--- config.mk ---
export PLATFORM = asap7
export DESIGN_NAME = cast_credit_sender
export DESIGN_NICKNAME = d
export VERILOG_FILES = /design/src/rtl/cast_pkg.sv /design/src/rtl/cast_in_fifo.sv /design/src/rtl/cast_credit_sender.sv
export SDC_FILE = /design/constraint.sdc
export NUM_CORES = 1
export LEC_CHECK = 0
export ABC_AREA = 1
export CORE_MARGIN = 1.2
export CORE_UTILIZATION = 55
export CORNER = TC
export CTS_BUF_LIST = BUFx16f_ASAP7_75t_R
export DETAILED_ROUTE_END_ITERATION = 6
export DONT_BUFFER_PORTS = 1
export HOLD_SLACK_MARGIN = 3.0
export PLACE_DENSITY = 0.71
export SETUP_SLACK_MARGIN = 15.0
export SYNTH_ARGS = -nofsm -noshare
export SYNTH_HDL_FRONTEND = slang
export SYNTH_HIERARCHICAL = 1
export SYNTH_MINIMUM_KEEP_SIZE = 0
export SYNTH_SLANG_ARGS = --single-unit
--- constraint.sdc ---
# times in ps, capacitances in fF
create_clock -name clk_i -period 430 [get_ports clk_i]
set_clock_uncertainty 15 [all_clocks]
set_input_delay 86 -clock clk_i [delete_from_list [all_inputs] [get_ports clk_i]]
set_output_delay 86 -clock clk_i [all_outputs]
set_load 10 [all_outputs]
--- src/rtl/cast_pkg.sv ---
// Shared cast-fabric definitions: flit-type encodings carried in the top two
// flit bits and the sender's packet-tracking state.
package cast_pkg;

  localparam logic [1:0] FLIT_BODY = 2'b00;
  localparam logic [1:0] FLIT_TAIL = 2'b01;
  localparam logic [1:0] FLIT_HEAD = 2'b10;
  // 2'b11 is reserved: forwarded and credited like any flit, ignored by the FSM.

  typedef enum logic {
    IDLE   = 1'b0,
    IN_PKT = 1'b1
  } pkt_state_e;

endpackage

--- src/rtl/cast_in_fifo.sv ---
// First-word fall-through input FIFO for the cast credit sender: the oldest
// entry is always presented on dout while empty is low. DEPTH must be a power of 2 (>= 2).
module cast_in_fifo #(
  parameter int DW    = 32,
  parameter int DEPTH = 4
) (
  input  logic          clock,
  input  logic          reset,
  input  logic          push,
  input  logic [DW-1:0] din,
  input  logic          pop,
  output logic [DW-1:0] dout,
  output logic          full,
  output logic          empty
);

  localparam int AW = $clog2(DEPTH);
  localparam int PW = AW + 1;

  logic [DW-1:0] mem [DEPTH];
  logic [PW-1:0] wr_ptr;
  logic [PW-1:0] rd_ptr;

  // Pointers carry one wrap bit so full and empty can be told apart.
  always_ff @(posedge clock) begin
    if (reset) begin
      wr_ptr <= '0;
      rd_ptr <= '0;
    end else begin
      if (push && !full)
        wr_ptr <= wr_ptr + PW'(1);
      if (pop && !empty)
        rd_ptr <= rd_ptr + PW'(1);
    end
  end

  always_ff @(posedge clock) begin
    if (push && !full)
      mem[wr_ptr[AW-1:0]] <= din;
  end

  assign dout  = mem[rd_ptr[AW-1:0]];
  assign empty = (wr_ptr == rd_ptr);
  assign full  = (wr_ptr[AW] != rd_ptr[AW]) && (wr_ptr[AW-1:0] == rd_ptr[AW-1:0]);

endmodule

--- src/rtl/cast_credit_sender.sv ---
// Credit-based flit sender: buffers upstream flits, forwards them while credits
// remain, and flags packet-framing and credit-overflow violations on err_o.
// Optional whole-packet credit reservation for HEAD flits: CAST_CREDIT_PKT_GATE_EN.
`ifndef DW
`define DW 32
`endif
`ifndef BUFFER_ALLOC
`define BUFFER_ALLOC 8
`endif
`ifndef PKT_LEN
`define PKT_LEN 4
`endif

module cast_credit_sender
  import cast_pkg::*;
#(
  parameter int DW          = `DW,
  parameter int CREDIT_INIT = `BUFFER_ALLOC,
  parameter int PKT_LEN     = `PKT_LEN,
  parameter int IN_DEPTH    = 4,
  localparam int CW         = $clog2(CREDIT_INIT + 1)
) (
  input  logic          clk_i,
  input  logic          rst_i,
  input  logic          valid_i,
  input  logic [DW-1:0] data_i,
  output logic          ready_o,
  output logic          valid_o,
  output logic [DW-1:0] data_o,
  input  logic          ready_i,
  input  logic          credit_upd_i,
  output logic [CW-1:0] credit_cnt_o,
  output logic          err_o
);

  localparam int FW = $clog2(PKT_LEN + 1) + 1;

  logic          fifo_full;
  logic          fifo_empty;
  logic [DW-1:0] head;
  logic [1:0]    head_type;
  logic          accept;
  logic          send;
  logic          credit_ok;
  logic          credit_err;
  logic          fsm_err;
  logic [CW-1:0] credit_cnt;
  logic [FW-1:0] fcnt;
  logic [FW-1:0] fcnt_next;
  pkt_state_e    state;
  pkt_state_e    state_next;

  cast_in_fifo #(
    .DW    (DW),
    .DEPTH (IN_DEPTH)
  ) u_in_fifo (
    .clock (clk_i),
    .reset (rst_i),
    .push  (accept),
    .din   (data_i),
    .pop   (send),
    .dout  (head),
    .full  (fifo_full),
    .empty (fifo_empty)
  );

  assign head_type = head[DW-1:DW-2];
  assign ready_o   = !fifo_full && !rst_i;
  assign accept    = valid_i && ready_o;
  assign send      = valid_o && ready_i;
  assign data_o    = head;

`ifdef CAST_CREDIT_PKT_GATE_EN
  // A new packet only starts once the receiver can hold all of it.
  assign credit_ok = (state == IDLE && head_type == FLIT_HEAD)
                   ? (int'(credit_cnt) >= PKT_LEN)
                   : (credit_cnt != '0);
`else
  assign credit_ok = (credit_cnt != '0);
`endif

  assign valid_o      = !fifo_empty && credit_ok && !rst_i;
  assign credit_cnt_o = credit_cnt;
  assign credit_err   = credit_upd_i && !send && (credit_cnt == CW'(CREDIT_INIT));

  always_ff @(posedge clk_i) begin
    if (rst_i)
      credit_cnt <= CW'(CREDIT_INIT);
    else if (send && !credit_upd_i)
      credit_cnt <= credit_cnt - CW'(1);
    else if (credit_upd_i && !send && !credit_err)
      credit_cnt <= credit_cnt + CW'(1);
  end

  always_ff @(posedge clk_i) begin
    if (rst_i) begin
      state <= IDLE;
      fcnt  <= '0;
      err_o <= 1'b0;
    end else begin
      state <= state_next;
      fcnt  <= fcnt_next;
      if (fsm_err || credit_err)
        err_o <= 1'b1;
    end
  end

  // Framing is judged on flits actually sent; bad flits still go out.
  always_comb begin
    state_next = state;
    fcnt_next  = fcnt;
    fsm_err    = 1'b0;
    if (send) begin
      case (state)
        IDLE: begin
          if (head_type == FLIT_HEAD) begin
            state_next = IN_PKT;
            fcnt_next  = FW'(1);
          end else if (head_type == FLIT_BODY || head_type == FLIT_TAIL) begin
            fsm_err = 1'b1;
          end
        end
        IN_PKT: begin
          if (head_type == FLIT_HEAD) begin
            fsm_err   = 1'b1;
            fcnt_next = FW'(1);
          end else if (head_type == FLIT_BODY) begin
            if (fcnt != '1)
              fcnt_next = fcnt + FW'(1);
          end else if (head_type == FLIT_TAIL) begin
            state_next = IDLE;
            fcnt_next  = '0;
            fsm_err    = (int'(fcnt) + 1 != PKT_LEN);
          end
        end
      endcase
    end
  end

endmodule

# After elaboration in Yosys (flattened, before gate mapping)
# Memories as Yosys holds them, arrays and structs flattened. A register that Yosys moved wholly into a read port is not among the register bits.
# Cells that the tools add are included.
word_totals:
  inputBits: 37
  elab_cells: 73
  output_inout_bits: 39
  ram_bits: 128
  register_bits: 16
  memories: 1
op_classes:
  eq_ne: 11
  mux: 24
  n_addsub: 6
  bitwise: 1
  reduce_logical: 24
mem_list:
  columns: ["memory", "depth", "word_bits", "read_ports", "rd_clocked_by_memory_dff", "write_ports", "line", "source"]
  rows:
  - ["u_in_fifo.mem", 4, 32, 1, 1, 1, "cast_in_fifo.sv:20", "logic [DW-1:0] mem [DEPTH];"]
ops:
  columns: ["operator", "count"]
  rows:
  - ["$mux W4", 7]
  - ["$logic_and A1 B1 Y1", 12]
  - ["$mux W1", 12]
  - ["$add A4 B1 Y4 const B", 2]
  - ["$pmux W4 S2", 1]
  - ["$add A3 B1 Y3 const B", 2]
  - ["$logic_not A1 Y1", 6]
  - ["$add A4 B1 Y5 const B", 1]
  - ["$ne A5 B3 Y1 const B", 1]
  - ["$eq A4 B4 Y1 const B", 1]
  - ["$mux W2", 2]
  - ["$ne A4 B1 Y1 const B", 1]
  - ["$ne A4 B3 Y1 const B", 1]
  - ["$ne A4 B4 Y1 const B", 1]
  - ["$pmux W1 S2", 2]
  - ["$reduce_and A4 Y1", 1]
  - ["$reduce_bool A4 Y1", 1]
  - ["$sub A4 B1 Y4 const B", 1]
  - ["$eq A3 B3 Y1", 1]
  - ["$eq A2 B1 Y1 const B", 1]
  - ["$eq A2 B2 Y1", 1]
  - ["$eq A2 B2 Y1 const B", 1]
  - ["$logic_not A2 Y1", 1]
  - ["$logic_or A1 B1 Y1", 2]
  - ["other kinds (4)", 4]

# Depth between registers and ports, before layout
# Gate-level depths: netlist of the first run.
depth:
  ltp_word: 12
  ltp_mapped: 14
  mapped_depth_nobuf: 13

# Hierarchy
# Netlist of the first run, hierarchy kept.
by_module_without_submodules:
  columns: ["module", "cells_per_inst", "seq_area_each_um2", "n_inst", "area_each_um2"]
  rows:
  - ["cast_in_fifo", 938, 39.658, 1, 115.197]
  - ["cast_credit_sender", 101, 2.916, 1, 11.883]

# Worst setup path after synthesis of the first run
# OpenSTA, ideal clock, no wires.
synth_path:
  path_kind: "register to register"
  start: "register u_in_fifo.rd_ptr[0]"
  end: "memory u_in_fifo.mem[0][10]"
  required_ps: 394.4
  path_slack_ps: -17.0
  setup_time_ps: 20.6
  path_buffers: 4
  arrival_time_ps: 411.4
  path_stages_with_launch: 14
  cell_sequence: "DFFHQNx1 XNOR2x1 NAND2x2 NOR2x2 BUFx2 NOR2x1 AND2x2 INVx1 AOI21x1 BUFx4f BUFx6f BUFx12f NAND3x1 NAND2x1"
synth_via:
  elab_chain_cells: 8
synth_rtl:
  columns: ["item", "line", "source"]
  rows:
  - ["from (decl)", "cast_in_fifo.sv:22", "logic [PW-1:0] rd_ptr;"]
  - ["from (signal assigned)", "cast_in_fifo.sv:33", "rd_ptr <= rd_ptr + PW'(1);"]
  - ["$eq A2 B2 Y1", "cast_in_fifo.sv:44", "assign full = (wr_ptr[AW] != rd_ptr[AW]) && (wr_ptr[AW-1:0] == rd_ptr[AW-1:0]);"]
  - ["$logic_and A1 B1 Y1", "cast_in_fifo.sv:44", null]
  - ["net fifo_full", "cast_credit_sender.sv:38", "logic fifo_full;"]
  - ["$logic_not A1 Y1", "cast_credit_sender.sv:68", "assign ready_o = !fifo_full && !rst_i;"]
  - ["$logic_and A1 B1 Y1", "cast_credit_sender.sv:68", null]
  - ["net ready_o", "cast_credit_sender.sv:27", "output logic ready_o,"]
  - ["$logic_and A1 B1 Y1", "cast_credit_sender.sv:69", "assign accept = valid_i && ready_o;"]
  - ["net accept", "cast_credit_sender.sv:42", "logic accept;"]
  - ["$logic_and A1 B1 Y1", "cast_in_fifo.sv:38", "if (push && !full)"]
  - ["$mux W1", "cast_in_fifo.sv:38", null]
  - ["$mux W1 (not written as such)", "cast_in_fifo.sv:39", "mem[wr_ptr[AW-1:0]] <= din;"]
  - ["to (decl)", "cast_in_fifo.sv:20", null]
# The timed path passes the listed nets, and every way through them passes these cells.

==> results of run 1 <==
worst paths after layout:
check / startpoint / endpoint / slack, ps / cells after the start
max: flip-flop / data_o[8] / 27 / 6
min: rst_i / u_in_fifo/wr_ptr[0] / 6 / 1
max reg2reg: u_in_fifo/rd_ptr[0] / credit_cnt_o[2] / 49 / 13
min reg2reg: u_in_fifo/mem[3][6] / u_in_fifo/mem[3][6] / 48 / 3
layout make-up:
class                           count  area [um2]
Clock inverter                     14        1.27
Inverter                          160        7.10
Fill cell                        1214        85.7
Clock buffer                       18        5.77
Timing Repair Buffer               62        7.84
Multi-Input combinational cell    659        71.0
Tap cell                          110        3.21
Sequential cell                   146        42.6
registers in the layout, indices dropped and copies added, names as in the netlist, named ones only:
| name | cells |
|---|---|
| credit_cnt_o | 4 |
| err_o | 1 |
| fcnt | 4 |
| state | 1 |
| u_in_fifo/mem | 128 |
| u_in_fifo/rd_ptr | 3 |
| u_in_fifo/wr_ptr | 3 |
power breakdown:
| part | switching [uW] | total, uW | internal (uW) |
|---|---|---|---|
| registers | 33.2 | 543 | 510 |
| clock network | 191 | 488 | 298 |
| logic | 225 | 361 | 137 |
| total | 449 | 1390 | 944 |
synthesized netlist by cell type:
cell,n,area [um2]
INVx4,1,0.0875
OR3x1,5,0.437
AND3x1,2,0.175
NAND3x1,100,16.0
NOR2x2,8,1.17
XOR2x1,2,0.350
XOR2x2,2,0.321
AND3x4,1,0.204
OAI21x1,142,16.6
FAx1,1,0.204
XNOR2x1,2,0.350
INVx1,159,6.95
AO21x1,137,12.0
DFFHQNx1,146,42.6
BUFx6f,6,0.875
XNOR2x2,2,0.321
BUFx12f,2,0.525
BUFx4,2,0.204
AND2x2,8,0.700
BUFx4f,1,0.117
NOR2x1,20,1.75
NAND2x1,210,18.4
AOI21x1,15,1.75
BUFx3,12,1.05
AND2x4,1,0.146
NAND2x2,1,0.146
BUFx2,51,3.72
metal layers:
layer | wire [um] | share of wire | vias up | global-route usage
M7 | 0 | 0 | - | 0
M1 | - | - | 3303 | -
M2 | 944 | 0.40 | 4429 | 0.223
M6 | 0 | 0 | 0 | 0
M3 | 1170 | 0.49 | 348 | 0.190
M5 | 59 | 0.025 | 0 | 0.0202
M4 | 212 | 0.089 | 67 | 0.0335
logic make-up after synthesis:
kind of cell    Yosys count  share of synthesized area
compound gates          294                      0.238
flops                   146                      0.335
xor+xnor                  8                     0.0106
fa+ha+maj                 1                    0.00161
buf+inv                 234                      0.106
simple gates            356                      0.308
repair_timing:
action	4_1_cts	5_1_grt
gates cloned	0	0
setup endpoints to repair	30	4
endpoints found under the hold margin	5	0
hold buffers	2	0
setup buffers	0	2
resized for setup	1	0
per-stage QoR:
stage	total power (uW)	util	worst slack, ps	instance area [um2]
2_1_floorplan	855	-	20.2	127
3_3_place_gp	913	0.585	49.8	131
3_5_place_dp	915	0.585	46.7	131
4_1_cts	1400	0.617	21.5	139
5_1_grt	1430	0.618	15.1	139
6_report	1390	0.618	27.1	139
critical path: stages (launching register included):
cell and delay, ps:
DFFHQNx2 60, INVx2 33, BUFx3 47, AO21x1 30, AO21x1 25, NAND2x1 16
BUFx6f 25
==> flow_summary.ini, run 1 <==
[route]
first_pass_iters = 4
drc = 0
antenna_left = 0
via_per_inst = 6.97
drt_iter0_drc = 156
num_vias = 8147
wl_um = 2380
wl_per_cell_um = 2.04

[placed_design]
hpwl_um = 1510
place_congestion = 0.536
dp_cells = 1133
portBuffers = 0

[cts]
clk_pin_slew_ps = 11
h-tree-depth = 4
insertion_delay_ps = 61
cts_made_buffers = 17
cts_buffer_depth = 2
clkSinkCount = 146
root_buffer = BUFx16f
cts_tree = done

[floorplanning]
num_rows = 55
die_x_um = 17.6
fp.dieArea_um2 = 310
ioPinCount = 76
fp.dieH_um = 17.6
core-area_um2 = 225
initial_core_util = 0.566

[timing]
fin_crit_sh = 0.937
finalMaxSlewViolations = 0
timing.fmax_mhz = 2480
rsz0062_at_grt = no
fin_crit_ps = 403
holdWs_ps = 6.35
finalSetupTns_ps = 0
max_slew.worst_pin.slew_ps = 198
hold_violations = 0
slew_headroom = 0.380
finalSetupViolCount = 0

[outcome]
status = completed

[synth]
ys_types = 27
syn_area_um2 = 127
yosysWarnings = 33
syn_nets = 1077
ys_seq_elements = 146
synth_area_per_cell_um2 = 0.122
yosysSeqAreaShare = 0.335
syn_inst = 1039

[pwr]
powerDensity_nw_per_um2 = 10000
ir_drop_mv = 4.55
leakage_uw = 0.118

[critical_path]
critPathLaunchType = flip-flop
critPathRequiredTime_ps = 329
arrival_ps = 302
crit_type = reg -> out
critPathMaxFanout = 19
crit_path_end_kind = output port

[global_routing]
grt_use_total = 0.0958
grt_max_degree = 65
grt_pass1_wl_um = 3800
grt_pass1_vias = 7582
grt_overflow = 0

[final_layout]
area_growth_pct = 9.26
nNetsFinal = 1084
drive_gt1_frac = 0.118
layout_common_cells = 210 x NAND2x1, 156 x INVx1, 143 x DFFHQNx1
stdcell_count = 1169
layout_commonest_cell = NAND2x1
n_antenna_cell = 0

[run]
drv_cap = 0

[min_path]
hold_path_class = in -> reg
Power figures use the tool's default switching activity.
==> run 2: changes to the inputs <==
--- a/config.mk
+++ b/config.mk
@@ -17,6 +17,4 @@
 export SETUP_SLACK_MARGIN = 15.0
 export SYNTH_ARGS = -nofsm -noshare
 export SYNTH_HDL_FRONTEND = slang
-export SYNTH_HIERARCHICAL = 1
-export SYNTH_MINIMUM_KEEP_SIZE = 0
 export SYNTH_SLANG_ARGS = --single-unit
==> run 2 against run 1 <==
- worst setup slack worse by 9.0 ps
- routed wire length is 19% lower
- clock-buffer cell count is 3 higher
- register-to-register slack better by 18 ps
- total power is 13% higher
- non-clock buffer count is 9 lower
- first-iteration DRC count is 21% higher
- die area is 15% lower
- critical path depth is 1 lower
- cell count is 19% lower
==> flow_summary.ini, run 2 <==
[outcome]
status = completed

[timing]
setup_ws_ps = 18.1
max_slew.worst_pin.slew_ps = 147
finalMaxSlewViolations = 0
timing.fmax_mhz = 2430
finalSetupTns_ps = 0
fin_crit_ps = 412
fin_crit_sh = 0.958
slew_headroom = 0.541
hold_violations = 0
rsz0062_at_grt = no
finalSetupViolCount = 0

[min_path]
hold_path_class = in -> reg

[route]
first_pass_iters = 4
antenna_left = 0
drc = 0
drt_iter0_drc = 188
wl_um = 1930
via_per_inst = 7.27
num_vias = 6886
wl_per_cell_um = 2.04

[critical_path]
critPathMaxFanout = 60
arrival_ps = 311
critPathRequiredTime_ps = 329
crit_type = reg -> out
critPathLaunchType = flip-flop
crit_path_end_kind = output port

[pwr]
p_int_uw = 1080
clkPwrFrac = 0.335
switchingPower_uw = 496
pwr-share-comb = 0.286
power_frac_seq = 0.378
powerDensity_nw_per_um2 = 13600
leakage_uw = 0.104
finalPower_uw = 1580
ir_drop_mv = 4.98
sw_frac_of_total = 0.314

[cts]
clkSinkCount = 146
cts_made_buffers = 17
h-tree-depth = 4
clk_pin_slew_ps = 13
insertion_delay_ps = 59
cts_buffer_depth = 2
root_buffer = BUFx16f
cts_tree = done

[global_routing]
grt_pass1_wl_um = 3130
grt_overflow = 0
grt_pass1_vias = 6532
grt_max_degree = 61
grt_use_total = 0.0911

[synth]
ys_seq_elements = 146
yosysTopAreaCell = DFFHQNx1
ys_top_cells_by_area = DFFHQNx1 41%, AO21x1 16%, OAI21x1 12%, NAND2x1 8.4%, INVx1 3.7%
yosysSeqAreaShare = 0.407
ys_types = 28
synth_commonest_cells = 191 x AO21x1, 146 x DFFHQNx1, 107 x OAI21x1, 101 x NAND2x1, 88 x INVx1
syn_nets = 857
synth_top_cell_area_share = 0.407
syn_inst = 819
synth.most_common_cell = AO21x1
synth-async-reset-ratio = 0
synth_ff_type = DFFHQNx1
syn_area_um2 = 105
yosysWarnings = 1
synth_area_per_cell_um2 = 0.128

[final_layout]
area_growth_pct = 11.3
n_antenna_cell = 0
largest_reg_flops = 128
final.fill_count = 906
stdcell_count = 947
fin_util = 0.629
layout_common_cells = 191 x AO21x1, 145 x DFFHQNx1, 107 x OAI21x1
drive_gt1_frac = 0.183
layout_commonest_cell = AO21x1
nNetsFinal = 872

[placed_design]
place_congestion = 0.530
portBuffers = 0
dp_slack_ps = 63.3
dp_cells = 914
hpwl_um = 1270

[floorplanning]
core-area_um2 = 185
initial_core_util = 0.565
fp.dieArea_um2 = 262
fp.dieH_um = 16.2
num_rows = 50
die_x_um = 16.2
ioPinCount = 76

[run]
drv_cap = 0
[run 2: cell types whose count changed after synthesis, sizes merged, moves of 2 or more]
cell   change
OAI22      +2
OR3        -2
INV       -70
NAND2     -88
AO21      +54
OR4        +2
NAND3     -99
OA21      +33
BUF       -17
AND2       -6
AND3       +6
OAI21     -35
[run 2: worst max-delay path: stages (launching register included)]
cell	delay (ps)
DFFHQNx2	73
BUFx5	59
AO21x1	36
AO21x1	26
NAND2x1	17
BUFx6f	25
[run 2: timing repair]
item / CTS / global route
resized for setup: 3 / 6
setup endpoints to repair: 9 / 13
setup buffers: 0 / 0
endpoints found under the hold margin: 3 / 0
hold buffers: 1 / 0
[run 2: cell families after synthesis]
family                   count (synthesis)  synth area share
AO/OA/AOI/OAI                          347             0.330
AND/OR/NAND/NOR                        170             0.158
buffers and inverters                  147            0.0913
flip-flops                             146             0.407
XOR/XNOR                                 8            0.0124
adder cells (fa/ha/maj)                  1           0.00195
[run 2: path summary, 6_finish.rpt]
kind | start | to | slack [ps] | depth (start not counted)
worst max register to register | u_in_fifo.wr_ptr[0] | u_in_fifo.mem[3][11] | 66 | 8
worst min-delay path | rst_i | credit_cnt_o[3] | 12 | 2
worst max-delay path | flip-flop | data_o[21] | 18 | 5
worst min register to register | u_in_fifo.rd_ptr[2] | u_in_fifo.rd_ptr[2] | 48 | 1
[run 2: per-stage QoR]
step / instance area, um2 / hold WS [ps]
detailed placement: 109 / 48.5
CTS: 116 / 8.32
global placement: 109 / 46.3
global route: 116 / 9.44
finish: 116 / 12.3
floorplan: 105 / 44.4
[run 2: power groups by stage]
stage	combinational [uW]	clock, uW	sequential (uW)
finish	452	529	597
global route	470	544	602
CTS	455	530	598
detailed placement	452	0	608
global placement	447	0	606
floorplan	376	0	601
[run 2: area by class of cell]
cell class / count / area, um2 / area share
sequential: 146 / 42.6 / 0.366
clock inverter: 11 / 0.802 / 0.00689
inverter: 90 / 4.07 / 0.0349
tap: 100 / 2.92 / 0.0251
multi-input combinational: 526 / 52.5 / 0.451
timing repair buffer: 53 / 6.81 / 0.0585
clock buffer: 21 / 6.74 / 0.0579
[run 2: per-layer routing]
layer / up-vias / GRT usage / routed length (um)
M1: 2715 / - / -
M2: 3751 / 0.208 / 738
M3: 372 / 0.183 / 935
M4: 48 / 0.0342 / 205
M5: 0 / 0.0184 / 47
M6: 0 / 0 / 0
M7: - / 0 / 0
==> run 3: changes to the inputs <==
--- a/config.mk
+++ b/config.mk
@@ -6,14 +6,16 @@
 export NUM_CORES = 1
 export LEC_CHECK = 0
 export ABC_AREA = 1
+export CELL_PAD_IN_SITES_DETAIL_PLACEMENT = 0
+export CELL_PAD_IN_SITES_GLOBAL_PLACEMENT = 1
 export CORE_MARGIN = 1.2
-export CORE_UTILIZATION = 55
+export CORE_UTILIZATION = 33
 export CORNER = TC
 export CTS_BUF_LIST = BUFx16f_ASAP7_75t_R
 export DETAILED_ROUTE_END_ITERATION = 6
 export DONT_BUFFER_PORTS = 1
 export HOLD_SLACK_MARGIN = 3.0
-export PLACE_DENSITY = 0.71
+export PLACE_DENSITY = 0.56
 export SETUP_SLACK_MARGIN = 15.0
 export SYNTH_ARGS = -nofsm -noshare
 export SYNTH_HDL_FRONTEND = slang
==> run 3 against run 2 <==
- sequential cell count unchanged
- hold slack better by 0.68 ps
- maximum frequency rose by 2.0%
- largest cell class unchanged
- utilization shrank 25 points
- combinational power is essentially flat
- sequential power about the same
- clock-buffer cell count up 1
- final area up 1.2%
- total power rose by 1.3%
==> flow_summary.ini, run 3 (synthesized netlist as in run 2, its figures left out) <==
[outcome]
status = completed

[placed_design]
portBuffers = 0
dp_cells = 945
hpwl_um = 1410
place_congestion = 0.526
dp_slack_ps = 63.1

[floorplanning]
die_x_um = 20.2
fp.dieArea_um2 = 408
initial_core_util = 0.337
ioPinCount = 76
core-area_um2 = 311
num_rows = 65
fp.dieH_um = 20.2

[route]
wl_per_cell_um = 2.21
wl_m4_um = 137
drc = 0
wirelength_m2_um = 935
first_pass_iters = 4
antenna_left = 0
drt_iter0_drc = 70
highest_layer = M5
via_per_inst = 6.94
wl_um = 2160
wl_m3_um = 1020
num_vias = 6791

[timing]
finalSetupTns_ps = 0
hold_violations = 0
fin_crit_sh = 0.939
max_slew.worst_pin.slew_ps = 143
rsz0062_at_grt = yes
setup_ws_ps = 26.3
fin_crit_ps = 404
finalSetupViolCount = 0
timing.fmax_mhz = 2480
holdWs_ps = 13.0
finalMaxSlewViolations = 0
slew_headroom = 0.555

[min_path]
holdCritStartpoint = rst_i
holdPathStages = 2
hold_end = u_in_fifo.wr_ptr[2]
hold_path_class = in -> reg

[cts]
cts_buffer_depth = 2
root_buffer = BUFx16f
insertion_delay_ps = 64
cts_tree = done
cts_setup_buffers = 0
clkSinkCount = 146
cts_made_buffers = 17
h-tree-depth = 4
clk_pin_slew_ps = 12

[final_layout]
n_antenna_cell = 0
layout_common_cells = 191 x AO21x1, 144 x DFFHQNx1, 107 x OAI21x1
stdcell_count = 978
drive_gt1_frac = 0.188
area_growth_pct = 12.6
largest_reg_flops = 128
nNetsFinal = 873
layout_commonest_cell = AO21x1
final.fill_count = 1477

[critical_path]
r2r_setup_slack_ps = 63
critPathRequiredTime_ps = 329
critPathMaxFanout = 60
rr_endpoint = u_in_fifo.mem[1][14]
crit_path_end_kind = output port
reg2reg_depth = 6
crit-reg2reg-launch = u_in_fifo.wr_ptr[1]
crit_type = reg -> out
critPathLaunchType = flip-flop
arrival_ps = 303

[run]
drv_cap = 0

[global_routing]
grt_pass1_wl_um = 3390
grt_max_degree = 61
grt_overflow = 0
grt_pass1_vias = 6584
grt_use_total = 0.0661

[pwr]
leakage_uw = 0.105
finalPower_uw = 1600
powerDensity_nw_per_um2 = 13600
ir_drop_mv = 5.07
[run 3: cell count changes in the layout (fill, tap and decap cells not counted), sizes merged]
cell,delta
INV,-1
BUF,+2
[run 3: cell type report]
cell class,instances,area [um2],share of cell area
multi-input combinational,526,52.5,0.446
sequential,146,42.6,0.362
timing repair buffer,54,7.09,0.0602
clock buffer,22,7.06,0.0599
inverter,90,4.02,0.0342
tap,130,3.79,0.0322
clock inverter,10,0.714,0.00607
[run 3: per-layer routing]
layer  GRT usage  vias to the layer above
M2         0.151                     3757
M4        0.0253                       57
M7             0                        -
M6             0                        0
M3         0.127                      260
M5        0.0189                        0
M1             -                     2717
[run 3: worst max-delay path by stage]
| stage | startpoint | end | slack [ps] | depth (start not counted) |
|---|---|---|---|---|
| 5_1_grt | u_in_fifo.wr_ptr[1] | valid_o | 15 | 5 |
| 2_1_floorplan | rst_i | credit_cnt_o[2] | 39 | 14 |
| 4_1_cts | flip-flop | data_o[12] | 17 | 5 |
| 6_report | flip-flop | data_o[27] | 26 | 5 |
| 3_5_place_dp | u_in_fifo.wr_ptr[0] | credit_cnt_o[2] | 63 | 11 |
| 3_3_place_gp | flip-flop | fcnt[2] | 67 | 10 |
[run 3: through the flow]
step | util | area (um2)
after floorplan | - | 105
after global placement | 0.353 | 110
after detailed placement | 0.353 | 110
after CTS | 0.379 | 118
after global routing | 0.379 | 118
final | 0.379 | 118
[run 3: where the power goes]
group / switching [uW] / internal, uW
combinational: 262 / 191
sequential: 48.1 / 550
clock: 191 / 356
[run 3: what timing repair did]
action / 4_1_cts / 5_1_grt
endpoints found under the setup margin: 32 / 11
hold buffers: 1 / 0
resized for setup: 4 / 2
endpoints found under the hold margin: 4 / 0
[run 3: critical path: stages (launching register included)]
cell and delay [ps]:
DFFHQNx2 66, BUFx5 59, AO21x1 35, AO21x1 24, NAND2x1 19, BUFx6f 26
